`src/rtl/cpu_control_sequencer_if.sv`:
```
// rtl/cpu_control_sequencer_if.sv - control, decode and memory-handshake signals of the Reptile-8 sequencer
interface cpu_control_sequencer_if;
  logic        run;
  logic [11:0] ir;
  logic        zero_flag;
  logic        mem_ready;
  logic        mem_req;
  logic        mem_we;
  logic        addr_sel;
  logic        ir_load;
  logic        pc_inc;
  logic        pc_rel;
  logic        alu_en;
  logic        reg_we;
  logic        wb_sel;
  logic        halted;
  logic        fault;

  // sequencer side
  modport master (
    input  run, ir, zero_flag, mem_ready,
    output mem_req, mem_we, addr_sel, ir_load, pc_inc, pc_rel,
           alu_en, reg_we, wb_sel, halted, fault
  );

  // datapath / memory side
  modport slave (
    output run, ir, zero_flag, mem_ready,
    input  mem_req, mem_we, addr_sel, ir_load, pc_inc, pc_rel,
           alu_en, reg_we, wb_sel, halted, fault
  );
endinterface

```
`src/rtl/cpu_control_sequencer.sv`:
```
// rtl/cpu_control_sequencer.sv - multi-cycle fetch/decode/execute control FSM for the Reptile-8 core
module cpu_control_sequencer #(
  parameter int TIMEOUT = 255
) (
  input  logic                          clk,
  input  logic                          rst_n,
  cpu_control_sequencer_if.master       bus
);

  typedef enum logic [3:0] {
    IDLE, FETCH, DECODE, EXEC, WB, MEM, LWB, BRANCH, HALT, FAULT
  } stateT;

  localparam logic [7:0] TIMEOUT_LAST = 8'(TIMEOUT - 1);

  stateT      state;
  stateT      nextState;
  logic [7:0] timeoutCnt;
  logic       memReq;
  logic       memWe;
  logic       addrSel;
  logic       pcRel;
  logic       aluEn;
  logic       regWe;
  logic       wbSel;
  logic       halted;
  logic       fault;

  logic       isHalt;
  logic       isAlu;
  logic       isLoadStore;
  logic       isStore;
  logic       isJmp;
  logic       timedOut;

  // HALT is the all-ones encoding and takes priority over BZ
  assign isHalt      = (bus.ir == 12'hFFF);
  assign isAlu       = ~bus.ir[11];
  assign isLoadStore = (bus.ir[11:10] == 2'b10);
  assign isStore     = (bus.ir[11:9] == 3'b101);
  assign isJmp       = (bus.ir[11:9] == 3'b110);

  // this stalled cycle would be the TIMEOUT-th one, so give up on the memory
  assign timedOut    = !bus.mem_ready && (timeoutCnt == TIMEOUT_LAST);

  // next-state selection; HALT and FAULT only leave through reset
  always_comb begin
    nextState = state;
    case (state)
      IDLE:    if (bus.run) nextState = FETCH;
      FETCH: begin
        if (bus.mem_ready)  nextState = DECODE;
        else if (timedOut)  nextState = FAULT;
      end
      DECODE: begin
        if (isHalt)           nextState = HALT;
        else if (isAlu)       nextState = EXEC;
        else if (isLoadStore) nextState = MEM;
        else                  nextState = BRANCH;
      end
      EXEC:    nextState = WB;
      WB:      nextState = IDLE;
      MEM: begin
        if (bus.mem_ready)  nextState = isStore ? IDLE : LWB;
        else if (timedOut)  nextState = FAULT;
      end
      LWB:     nextState = IDLE;
      BRANCH:  nextState = IDLE;
      HALT:    nextState = HALT;
      FAULT:   nextState = FAULT;
      default: nextState = IDLE;
    endcase
  end

  // state, timeout counter and Moore strobes registered from the state being entered
  always_ff @(posedge clk or negedge rst_n) begin
    if (!rst_n) begin
      state      <= IDLE;
      timeoutCnt <= 8'd0;
      memReq     <= 1'b0;
      memWe      <= 1'b0;
      addrSel    <= 1'b0;
      pcRel      <= 1'b0;
      aluEn      <= 1'b0;
      regWe      <= 1'b0;
      wbSel      <= 1'b0;
      halted     <= 1'b0;
      fault      <= 1'b0;
    end else begin
      state   <= nextState;
      memReq  <= (nextState == FETCH) || (nextState == MEM);
      memWe   <= (nextState == MEM) && isStore;
      addrSel <= (nextState == MEM);
      aluEn   <= (nextState == EXEC);
      regWe   <= (nextState == WB) || (nextState == LWB);
      wbSel   <= (nextState == LWB);
      pcRel   <= (nextState == BRANCH) && (isJmp || bus.zero_flag);
      halted  <= (nextState == HALT);
      fault   <= (nextState == FAULT);
      if ((nextState != state) && ((nextState == FETCH) || (nextState == MEM)))
        timeoutCnt <= 8'd0;
      else if (memReq && !bus.mem_ready)
        timeoutCnt <= timeoutCnt + 8'd1;
    end
  end

  // fetch completion strobes follow mem_ready in the same cycle
  assign bus.ir_load  = (state == FETCH) && bus.mem_ready;
  assign bus.pc_inc   = (state == FETCH) && bus.mem_ready;
  assign bus.mem_req  = memReq;
  assign bus.mem_we   = memWe;
  assign bus.addr_sel = addrSel;
  assign bus.pc_rel   = pcRel;
  assign bus.alu_en   = aluEn;
  assign bus.reg_we   = regWe;
  assign bus.wb_sel   = wbSel;
  assign bus.halted   = halted;
  assign bus.fault    = fault;

endmodule

```
`src/flat_wrapper.sv`:
```
// flat-port wrapper written by rule: the top's interface ports become plain ports
module cpu_control_sequencer_flat 
#(
  parameter int TIMEOUT = 255
)
  (clk, rst_n, bus_run, bus_ir, bus_zero_flag, bus_mem_ready, bus_mem_req, bus_mem_we, bus_addr_sel, bus_ir_load, bus_pc_inc, bus_pc_rel, bus_alu_en, bus_reg_we, bus_wb_sel, bus_halted, bus_fault);
  cpu_control_sequencer_if bus_i ();
  input  logic clk;
  input  logic rst_n;
  input wire logic [$bits(bus_i.run)-1:0] bus_run;
  input wire logic [$bits(bus_i.ir)-1:0] bus_ir;
  input wire logic [$bits(bus_i.zero_flag)-1:0] bus_zero_flag;
  input wire logic [$bits(bus_i.mem_ready)-1:0] bus_mem_ready;
  output wire logic [$bits(bus_i.mem_req)-1:0] bus_mem_req;
  output wire logic [$bits(bus_i.mem_we)-1:0] bus_mem_we;
  output wire logic [$bits(bus_i.addr_sel)-1:0] bus_addr_sel;
  output wire logic [$bits(bus_i.ir_load)-1:0] bus_ir_load;
  output wire logic [$bits(bus_i.pc_inc)-1:0] bus_pc_inc;
  output wire logic [$bits(bus_i.pc_rel)-1:0] bus_pc_rel;
  output wire logic [$bits(bus_i.alu_en)-1:0] bus_alu_en;
  output wire logic [$bits(bus_i.reg_we)-1:0] bus_reg_we;
  output wire logic [$bits(bus_i.wb_sel)-1:0] bus_wb_sel;
  output wire logic [$bits(bus_i.halted)-1:0] bus_halted;
  output wire logic [$bits(bus_i.fault)-1:0] bus_fault;
  assign bus_i.run = bus_run;
  assign bus_i.ir = bus_ir;
  assign bus_i.zero_flag = bus_zero_flag;
  assign bus_i.mem_ready = bus_mem_ready;
  assign bus_mem_req = bus_i.mem_req;
  assign bus_mem_we = bus_i.mem_we;
  assign bus_addr_sel = bus_i.addr_sel;
  assign bus_ir_load = bus_i.ir_load;
  assign bus_pc_inc = bus_i.pc_inc;
  assign bus_pc_rel = bus_i.pc_rel;
  assign bus_alu_en = bus_i.alu_en;
  assign bus_reg_we = bus_i.reg_we;
  assign bus_wb_sel = bus_i.wb_sel;
  assign bus_halted = bus_i.halted;
  assign bus_fault = bus_i.fault;
  cpu_control_sequencer #(.TIMEOUT(TIMEOUT)) u_core (.clk(clk), .rst_n(rst_n), .bus(bus_i));
endmodule
```
`config.mk`:
```
export PLATFORM = ihp-sg13g2
export DESIGN_NAME = cpu_control_sequencer_flat
export DESIGN_NICKNAME = d
export VERILOG_FILES = /design/src/rtl/cpu_control_sequencer_if.sv /design/src/rtl/cpu_control_sequencer.sv /design/src/flat_wrapper.sv
export SDC_FILE = /design/constraint.sdc
export NUM_CORES = 1
export LEC_CHECK = 0
export BUFFER_PORTS_ARGS = -buffer_cell sg13g2_buf_2
export CAP_MARGIN = 25
export CORE_AREA = 18 18 81 84
export DETAILED_ROUTE_END_ITERATION = 8
export DIE_AREA = 0 0 99 102
export PLACE_DENSITY = 0.8
export SETUP_SLACK_MARGIN = 0.1
export SKIP_CTS_REPAIR_TIMING = 1
export SLEW_MARGIN = 20
export SYNTH_ARGS = -nofsm -noshare
export SYNTH_HDL_FRONTEND = slang
export SYNTH_SLANG_ARGS = --single-unit
```
`constraint.sdc`:
```
create_clock -name clk -period 2.1 [get_ports clk]
set_clock_uncertainty 0.1 [all_clocks]
set_input_delay 0.42 -clock clk [delete_from_list [all_inputs] [get_ports clk]]
set_output_delay 0.42 -clock clk [all_outputs]
set_load 0.02 [all_outputs]
```
==> results.yml, run 1 <==
status:
  status: "completed"
setup_path:
  endpoint: "bus_ir_load"
  crit_cells: 5
  crit_fanout: 5
  worstSetupPathType: "reg -> out"
  cp.required_ps: 1580
  arrival_ps: 1120
  startpoint: "u_core.state[0]$_DFF_PN0_"
  cpMaxStageDelayCell: "dfrbpq_1"
  path_common_cell: "nor2b_1"
  reg2reg_slack_ps: 800
  reg2reg_depth: 5
  cp_top_family: "simple AND/OR/NAND/NOR gates"
  crit_chain: "nor2b_1, nor2b_1, nand2_1, nor2_1, buf_2"
  r2r-start: "u_core.timeoutCnt[1]$_DFFE_PN0P_"
  critPathBufInv: 1
  reg2reg_to: "u_core.bus.mem_we$_DFF_PN0_"
  startpoint_type: "register"
  critPathMaxStageDelay_ps: 250
  end_kind: "output port"
synth:
  synth_seq_cells: 21
  yosysSeqAreaShare: 0.559
  synth_fp_nets: 122
  synth_cell_type_count: 24
  syn_inst: 105
  syn_avg_cell_area_um2: 17.5
  ys_warn_count: 1
  synth_area_um2: 1840
sta:
  drv_fanout: 0
  worst_slew_pin_slew_ps: 252
  finalCritPeriodShare: 0.782
  finalCriticalPeriod_ps: 1640
  relSlewSlack: 0.899
  rsz0062_at_grt: "no"
  setup_viol: 0
  slew_viol_final: 0
  clock.fmax_ghz: 0.609
  hold_viol: 0
  fin_tns_setup_ps: 0
  timing.hold.ws_ps: 248
cells_and_area:
  final_common_cell: "buf_2"
  mostFrequentLayoutCells: "buf_2, dfrbpq_1, nor2_1"
  drive_gt1_frac: 0.241
  syn_to_final_growth_pct: 16.7
  fin_util: 0.536
  fin_nets: 157
  num_antenna_cells: 0
  postLayoutCellArea_um2: 2150
hold_path:
  worstHoldStart: "u_core.timeoutCnt[7]$_DFFE_PN0P_"
  hold_path_class: "reg -> reg"
drt:
  dr.pass1.iters: 4
  routed_wl_um: 3390
  drtIter0Drc: 95
  drc: 0
  wl_per_cell_um: 24.0
  vias: 846
  detail-route-antenna-nets: 0
  viasPerCell: 6.00
placement:
  placedInstanceArea_um2: 2090
  io_buffers: 27
  gp_congestion: 0.596
  hpwl_um: 2720
power_and_ir_drop:
  ir_worst_vdd_mv: 2.99
  cellPowerDensity_nw_per_um2: 527
  leakage_nw: 123
global_route:
  grt_max_degree: 9
  grt_pass1_wl_um: 5520
  track_usage: 0.0524
  grt_overflow: 0
  grt_antenna_before_repair: 0
  first_global_vias: 856
clock_network:
  cts-root-buf: "buf_2"
  numCtsBuffers: 5
  clkSinkCount: 21
  insertion_delay_ps: 190
  clk_path_buf_depth: 2
  clk_pin_slew_worst_paths_ps: 60
  cts_tree: "built"
  h-tree-depth: 2
job:
  drv_cap: 0
die:
  dieArea_um2: 10100
  nWellTaps: 0
  coreArea_um2: 4010
  start_util: 0.459
  boundaryPins: 28
  die_w_um: 99
  die_h_um: 102
  core.rowCount: 17
## cell families (layout without fill, tap and decap cells)
logic type             after synthesis  in the layout  share of synthesized area
AO/OA/AOI/OAI                        6              6                     0.0305
XOR/XNOR                             8              8                     0.0631
buffers and inverters                5             41                     0.0207
flip-flops                          21             21                      0.559
multiplexers                         1              1                    0.00985
AND/OR/NAND/NOR                     64             64                      0.317
## worst reg2reg max path, stage by stage (launching register included)
cell	delay, ps
dfrbpq_1	250
nand4_1	180
or4_1	250
nand4_1	60
nand3_1	200
and4_1	150
## stage by stage
stage | cells | setup slack, ps | total power, W
after global placement | 133 | 622 | 0.00100
after CTS | 141 | 447 | 0.00114
after detailed placement | 133 | 601 | 0.00101
after global routing | 141 | 337 | 0.00120
after floorplan | 105 | 675 | 0.000926
final | 141 | 459 | 0.00113
## worst min path at each step
stage,end,slack (ps),cells after the start
after global routing,u_core.timeoutCnt[2]$_DFFE_PN0P_,300,2
after CTS,u_core.timeoutCnt[7]$_DFFE_PN0P_,260,2
after floorplan,u_core.timeoutCnt[6]$_DFFE_PN0P_,210,2
after detailed placement,u_core.timeoutCnt[6]$_DFFE_PN0P_,240,2
after global placement,u_core.timeoutCnt[6]$_DFFE_PN0P_,230,2
final,u_core.timeoutCnt[7]$_DFFE_PN0P_,250,2
## area by class of cell
type	count	area (um^2)
clock buffers	5	45.4
clock inverters	3	16.3
fillers	237	1860
inverters	3	16.3
multi-input cells	79	775
flip-flops and latches	21	1030
repair buffers	30	267
## report_power, final
part | total, W | switching (W) | internal [W]
combinational | 0.000286 | 0.000160 | 0.000126
sequential | 0.000715 | 0.0000535 | 0.000662
clock | 0.000132 | 0.0000798 | 0.0000517
total | 0.00113 | 0.000293 | 0.000839
## sequential cells by signal, summed over array words and instances (netlist names)
name and cells:
u_core.bus.addr_sel 1, u_core.bus.wb_sel 1, u_core.bus.fault 1, u_core.bus.mem_we 1, u_core.bus.alu_en 1, u_core.bus.reg_we 1
u_core.bus.pc_rel 1, u_core.state 4, u_core.timeoutCnt 8, u_core.bus.mem_req 1, u_core.bus.halted 1
## routing by layer
layer,wire length (um),GRT usage,vias up,part of all wire
Metal4,137,0,0,0.040
Metal2,1690,0.130,376,0.50
Metal3,1560,0.0840,27,0.46
Metal1,-,-,443,-
Metal5,0,0,-,0
## cells in the mapped netlist
master / count / area (um^2)
and3_1: 3 / 38.1
dfrbpq_1: 21 / 1030
nor4_1: 1 / 10.9
inv_1: 3 / 16.3
a22oi_1: 1 / 10.8
nand2b_1: 5 / 45.4
xor2_1: 4 / 58.1
nand4_1: 5 / 54.4
or4_1: 1 / 14.5
mux2_1: 1 / 18.1
nand3b_1: 1 / 12.7
buf_4: 1 / 14.5
nor2_1: 16 / 116
nor2b_1: 6 / 54.4
buf_1: 1 / 7.26
or2_2: 2 / 21.8
and2_1: 3 / 27.2
and4_1: 2 / 29.0
nand3_1: 9 / 81.6
nand2_1: 7 / 50.8
a21oi_1: 2 / 18.1
nor3_1: 3 / 27.2
xnor2_1: 4 / 58.1
o21ai_1: 3 / 27.2
No activity file was read; power rests on OpenSTA's default activity.
==> inputs of run 2 (changes only) <==
Settings changed: CORE_AREA 18 18 81 84 to default, CORE_UTILIZATION from default to 47, DIE_AREA 0 0 99 102 to default, PLACE_DENSITY 0.8 to 0.83.
Clock period 2.1 ns to 1.45 ns, I/O delays scaled along.
==> run 2 against run 1 <==
Net effect: global-route usage shrank 0.30 points; via count fell by 0.35%; register-to-register slack worse by 640 ps; critical path type unchanged; largest cell class unchanged; highest routed layer unchanged.
==> results.yml, run 2 (synthesized netlist as in run 1, its figures left out) <==
placement:
  hpwl_um: 2520
  dp.cells: 133
  placedInstanceArea_um2: 2090
  io_buffers: 27
  gp_congestion: 0.449
hold_path:
  hold_path_class: "in -> reg"
  worstHoldStart: "bus_ir[9]"
  hold_depth: 2
setup_path:
  startpoint: "u_core.state[0]$_DFF_PN0_"
  arrival_ps: 960
  critPathMaxStageDelay_ps: 200
  reg2reg_depth: 6
  crit_cells: 5
  reg2reg_to: "u_core.bus.mem_we$_DFF_PN0_"
  r2r-start: "u_core.timeoutCnt[3]$_DFFE_PN0P_"
  crit_chain: "nor2b_1, nor2b_2, nand2_2, nor2_2, buf_2"
  startpoint_type: "register"
  cpMaxStageDelayCell: "dfrbpq_2"
  cp_top_family: "simple AND/OR/NAND/NOR gates"
  cp.required_ps: 1060
  end_kind: "output port"
  worstSetupPathType: "reg -> out"
  reg2reg_slack_ps: 160
  crit_fanout: 3
  critPathBufInv: 1
  endpoint: "bus_ir_load"
cells_and_area:
  largest_reg_flops: 8
  layout.cells.non_filler: 147
  fillers: 211
  syn_to_final_growth_pct: 20.2
  postLayoutCellArea_um2: 2210
  num_antenna_cells: 0
  final_common_cell: "buf_2"
  fin_nets: 163
  mostFrequentLayoutCells: "buf_2, dfrbpq_1, nor2_1"
  top_register: "u_core.timeoutCnt"
  drive_gt1_frac: 0.279
  top_regs: "u_core.timeoutCnt (8), u_core.state (4)"
  fin_util: 0.591
global_route:
  track_usage: 0.0493
  first_global_vias: 843
  grt_antenna_before_repair: 0
  grt_max_degree: 9
  grt_pass1_wl_um: 4980
  grt_overflow: 0
sta:
  hold_viol: 0
  slew_viol_final: 0
  finalCriticalPeriod_ps: 1350
  rsz0062_at_grt: "yes"
  drv_fanout: 0
  finalCritPeriodShare: 0.933
  relSlewSlack: 0.903
  clock.fmax_ghz: 0.739
  worst_slew_pin_slew_ps: 242
  setup_viol: 0
power_and_ir_drop:
  power_frac_clock: 0.116
  cellPowerDensity_nw_per_um2: 772
  swShare: 0.269
  p_total_w: 0.00171
  ir_worst_vdd_mv: 6.13
  p_comb_frac: 0.281
  internal-power_w: 0.00125
  power.switching_w: 0.000460
  leakage_nw: 105
  seqPwrFrac: 0.603
die:
  die_h_um: 97.6
  dieArea_um2: 9520
  nWellTaps: 0
  die_w_um: 97.6
  start_util: 0.492
  coreArea_um2: 3740
  boundaryPins: 28
  core.rowCount: 16
clock_network:
  clkSinkCount: 21
  cts_tree: "built"
  clk_pin_slew_worst_paths_ps: 70
  clk_path_buf_depth: 2
  insertion_delay_ps: 200
  h-tree-depth: 2
  cts-root-buf: "buf_2"
  numCtsBuffers: 5
drt:
  vias: 843
  drtIter0Drc: 59
  wl_per_cell_um: 22.5
  viasPerCell: 5.73
  dr.pass1.iters: 4
  routed_wl_um: 3310
  detail-route-antenna-nets: 0
  drc: 0
job:
  drv_cap: 0
status:
  status: "completed"
-- run 2: through the flow --
step | TNS [ps] | worst slack (ps) | hold slack [ps]
CTS | -76.0 | -38.9 | 183
detailed placement | 0 | 139 | 235
global placement | 0 | 168 | 220
floorplan | 0 | 155 | 208
global route | -11.5 | -5.82 | 172
finish | 0 | 96.5 | 189
-- run 2: final cells by class --
class	count	area [um^2]	area share
flip-flops and latches	21	1030	0.466
multi-input cells	79	793	0.358
repair buffers	36	310	0.140
clock buffers	5	45.4	0.0205
clock inverters	3	16.3	0.00738
inverters	3	16.3	0.00738
-- run 2: worst min-delay path by stage --
stage                                             to  slack (ps)
finish                   u_core.bus.mem_we$_DFF_PN0_         190
global route             u_core.bus.mem_we$_DFF_PN0_         170
CTS                      u_core.bus.mem_we$_DFF_PN0_         180
detailed placement  u_core.timeoutCnt[6]$_DFFE_PN0P_         240
global placement    u_core.timeoutCnt[6]$_DFFE_PN0P_         220
floorplan           u_core.timeoutCnt[6]$_DFFE_PN0P_         210
-- run 2: power by group through the flow --
stage               Clock (W)  Combinational, W  Sequential (W)
detailed placement          0          0.000421         0.00105
global placement            0          0.000409         0.00104
floorplan                   0          0.000286         0.00105
CTS                  0.000203          0.000422         0.00103
global route         0.000227          0.000540         0.00104
finish               0.000198          0.000481         0.00103
-- run 2: metal layers --
layer,part of all wire,GRT usage,wire [um]
Metal3,0.36,0.0657,1200
Metal2,0.61,0.142,2030
Metal5,0,0,0
Metal4,0.026,0,85
==> inputs of run 3 (changes only) <==
Settings changed: PLACE_DENSITY 0.83 to 0.76.
==> run 3 against run 2 <==
Net effect: clock-buffer cell count stayed put; register-to-register slack worse by 20 ps; combinational power is 7.3% higher; critical path depth stayed put; cell count is 1.4% higher; first-iteration DRC count is 56% higher; routed wire length is 8.6% higher; power is 2.8% higher; final area is 1.1% higher; global-route usage is 0.63 points higher; sequential power hardly changed.
==> results.yml, run 3 (synthesized netlist as in run 1, its figures left out) <==
cells_and_area:
  largest_reg_flops: 8
  syn_to_final_growth_pct: 21.6
  postLayoutCellArea_um2: 2240
  num_antenna_cells: 0
  mostFrequentLayoutCells: "buf_2, dfrbpq_1, nor2_1"
  top_register: "u_core.timeoutCnt"
  fin_nets: 165
  final_common_cell: "buf_2"
  top_regs: "u_core.timeoutCnt (8), u_core.state (4)"
  fillers: 207
  drive_gt1_frac: 0.282
drt:
  dr.pass1.iters: 4
  routed_wl_um: 3590
  drc: 0
  detail-route-antenna-nets: 0
  metal2_length_um: 1920
  drtIter0Drc: 92
  metal4_length_um: 176
  wl_per_cell_um: 24.1
  vias: 890
  metal3_length_um: 1500
  viasPerCell: 5.97
power_and_ir_drop:
  internal-power_w: 0.00128
  ir_worst_vdd_mv: 5.56
  leakage_nw: 103
  power.switching_w: 0.000481
  cellPowerDensity_nw_per_um2: 785
  swShare: 0.274
  p_total_w: 0.00176
  seqPwrFrac: 0.593
  power_frac_clock: 0.114
  p_comb_frac: 0.294
sta:
  setup_viol: 0
  slew_viol_final: 0
  clock.fmax_ghz: 0.756
  finalCriticalPeriod_ps: 1320
  drv_fanout: 0
  relSlewSlack: 0.913
  rsz0062_at_grt: "yes"
  finalCritPeriodShare: 0.912
  worst_slew_pin_slew_ps: 219
  hold_viol: 0
  fin_ws_ps: 127
clock_network:
  cts_tree: "built"
  clk_pin_slew_worst_paths_ps: 70
  numCtsBuffers: 5
  insertion_delay_ps: 200
  cts-root-buf: "buf_2"
  clk_path_buf_depth: 2
  clkSinkCount: 21
  h-tree-depth: 2
placement:
  placedInstanceArea_um2: 2090
  place_ws_ps: 167
  io_buffers: 27
  hpwl_um: 2720
  gp_congestion: 0.524
setup_path:
  end_kind: "output port"
  crit_fanout: 3
  worstSetupPathType: "reg -> out"
  arrival_ps: 930
  startpoint_type: "register"
  cp.required_ps: 1060
die:
  dieArea_um2: 9520
  core.rowCount: 16
  nWellTaps: 0
  start_util: 0.492
  boundaryPins: 28
  die_w_um: 97.6
  coreArea_um2: 3740
  die_h_um: 97.6
job:
  drv_cap: 0
global_route:
  grt_max_degree: 9
  grt_antenna_before_repair: 0
  grt_overflow: 0
  first_global_vias: 897
  track_usage: 0.0556
  grt_pass1_wl_um: 5570
hold_path:
  hold_path_class: "in -> reg"
status:
  status: "completed"
run 3: cell count changes in the layout (fill, tap and decap cells not counted), sizes merged:
| cell | change |
|---|---|
| buf | +2 |
run 3: final cells by class:
type	count	area, um^2	area share
sequential	21	1030	0.461
multi-input combinational	79	797	0.356
timing repair buffer	38	332	0.148
clock buffer	5	45.4	0.0203
clock inverter	3	16.3	0.00729
inverter	3	16.3	0.00729
run 3: routing by layer:
layer	GRT usage	up-vias	share of wire
Metal1	-	460	-
Metal2	0.153	399	0.53
Metal3	0.0797	31	0.42
Metal4	0	0	0.049
Metal5	0	-	0
run 3: power by group through the flow:
stage / sequential [W] / combinational [W] / clock, W
floorplan: 0.00105 / 0.000286 / 0
global placement: 0.00104 / 0.000415 / 0
detailed placement: 0.00105 / 0.000427 / 0
CTS: 0.00103 / 0.000432 / 0.000206
global route: 0.00105 / 0.000567 / 0.000234
finish: 0.00104 / 0.000516 / 0.000200
run 3: critical path, cell delays in order, from the launching register on:
cell and delay [ps]:
dfrbpq_2 210, nor2b_2 120, nor2b_2 150, nand2_2 80
nor2_2 60, buf_2 110
run 3: worst paths after layout:
kind	cells after the start	startpoint	to	slack [ps]
max reg2reg	5	u_core.timeoutCnt[3]$_DFFE_PN0P_	u_core.timeoutCnt[3]$_DFFE_PN0P_	140
min	2	bus_ir[9]	u_core.bus.mem_we$_DFF_PN0_	180
min in group asynchronous	1	rst_n	u_core.state[1]$_DFF_PN0_	240
max in group asynchronous	2	rst_n	u_core.timeoutCnt[3]$_DFFE_PN0P_	710
max	5	u_core.state[0]$_DFF_PN0_	bus_ir_load	130
min reg2reg	2	u_core.timeoutCnt[7]$_DFFE_PN0P_	u_core.timeoutCnt[7]$_DFFE_PN0P_	240
run 3: stage by stage:
| step | std cells | setup TNS [ps] | utilization | hold WS, ps |
|---|---|---|---|---|
| floorplan | 105 | 0 | - | 208 |
| global placement | 134 | 0 | 0.559 | 221 |
| detailed placement | 134 | 0 | 0.559 | 220 |
| CTS | 142 | -146 | 0.576 | 169 |
| global route | 149 | 0 | 0.598 | 159 |
| finish | 149 | 0 | 0.598 | 182 |
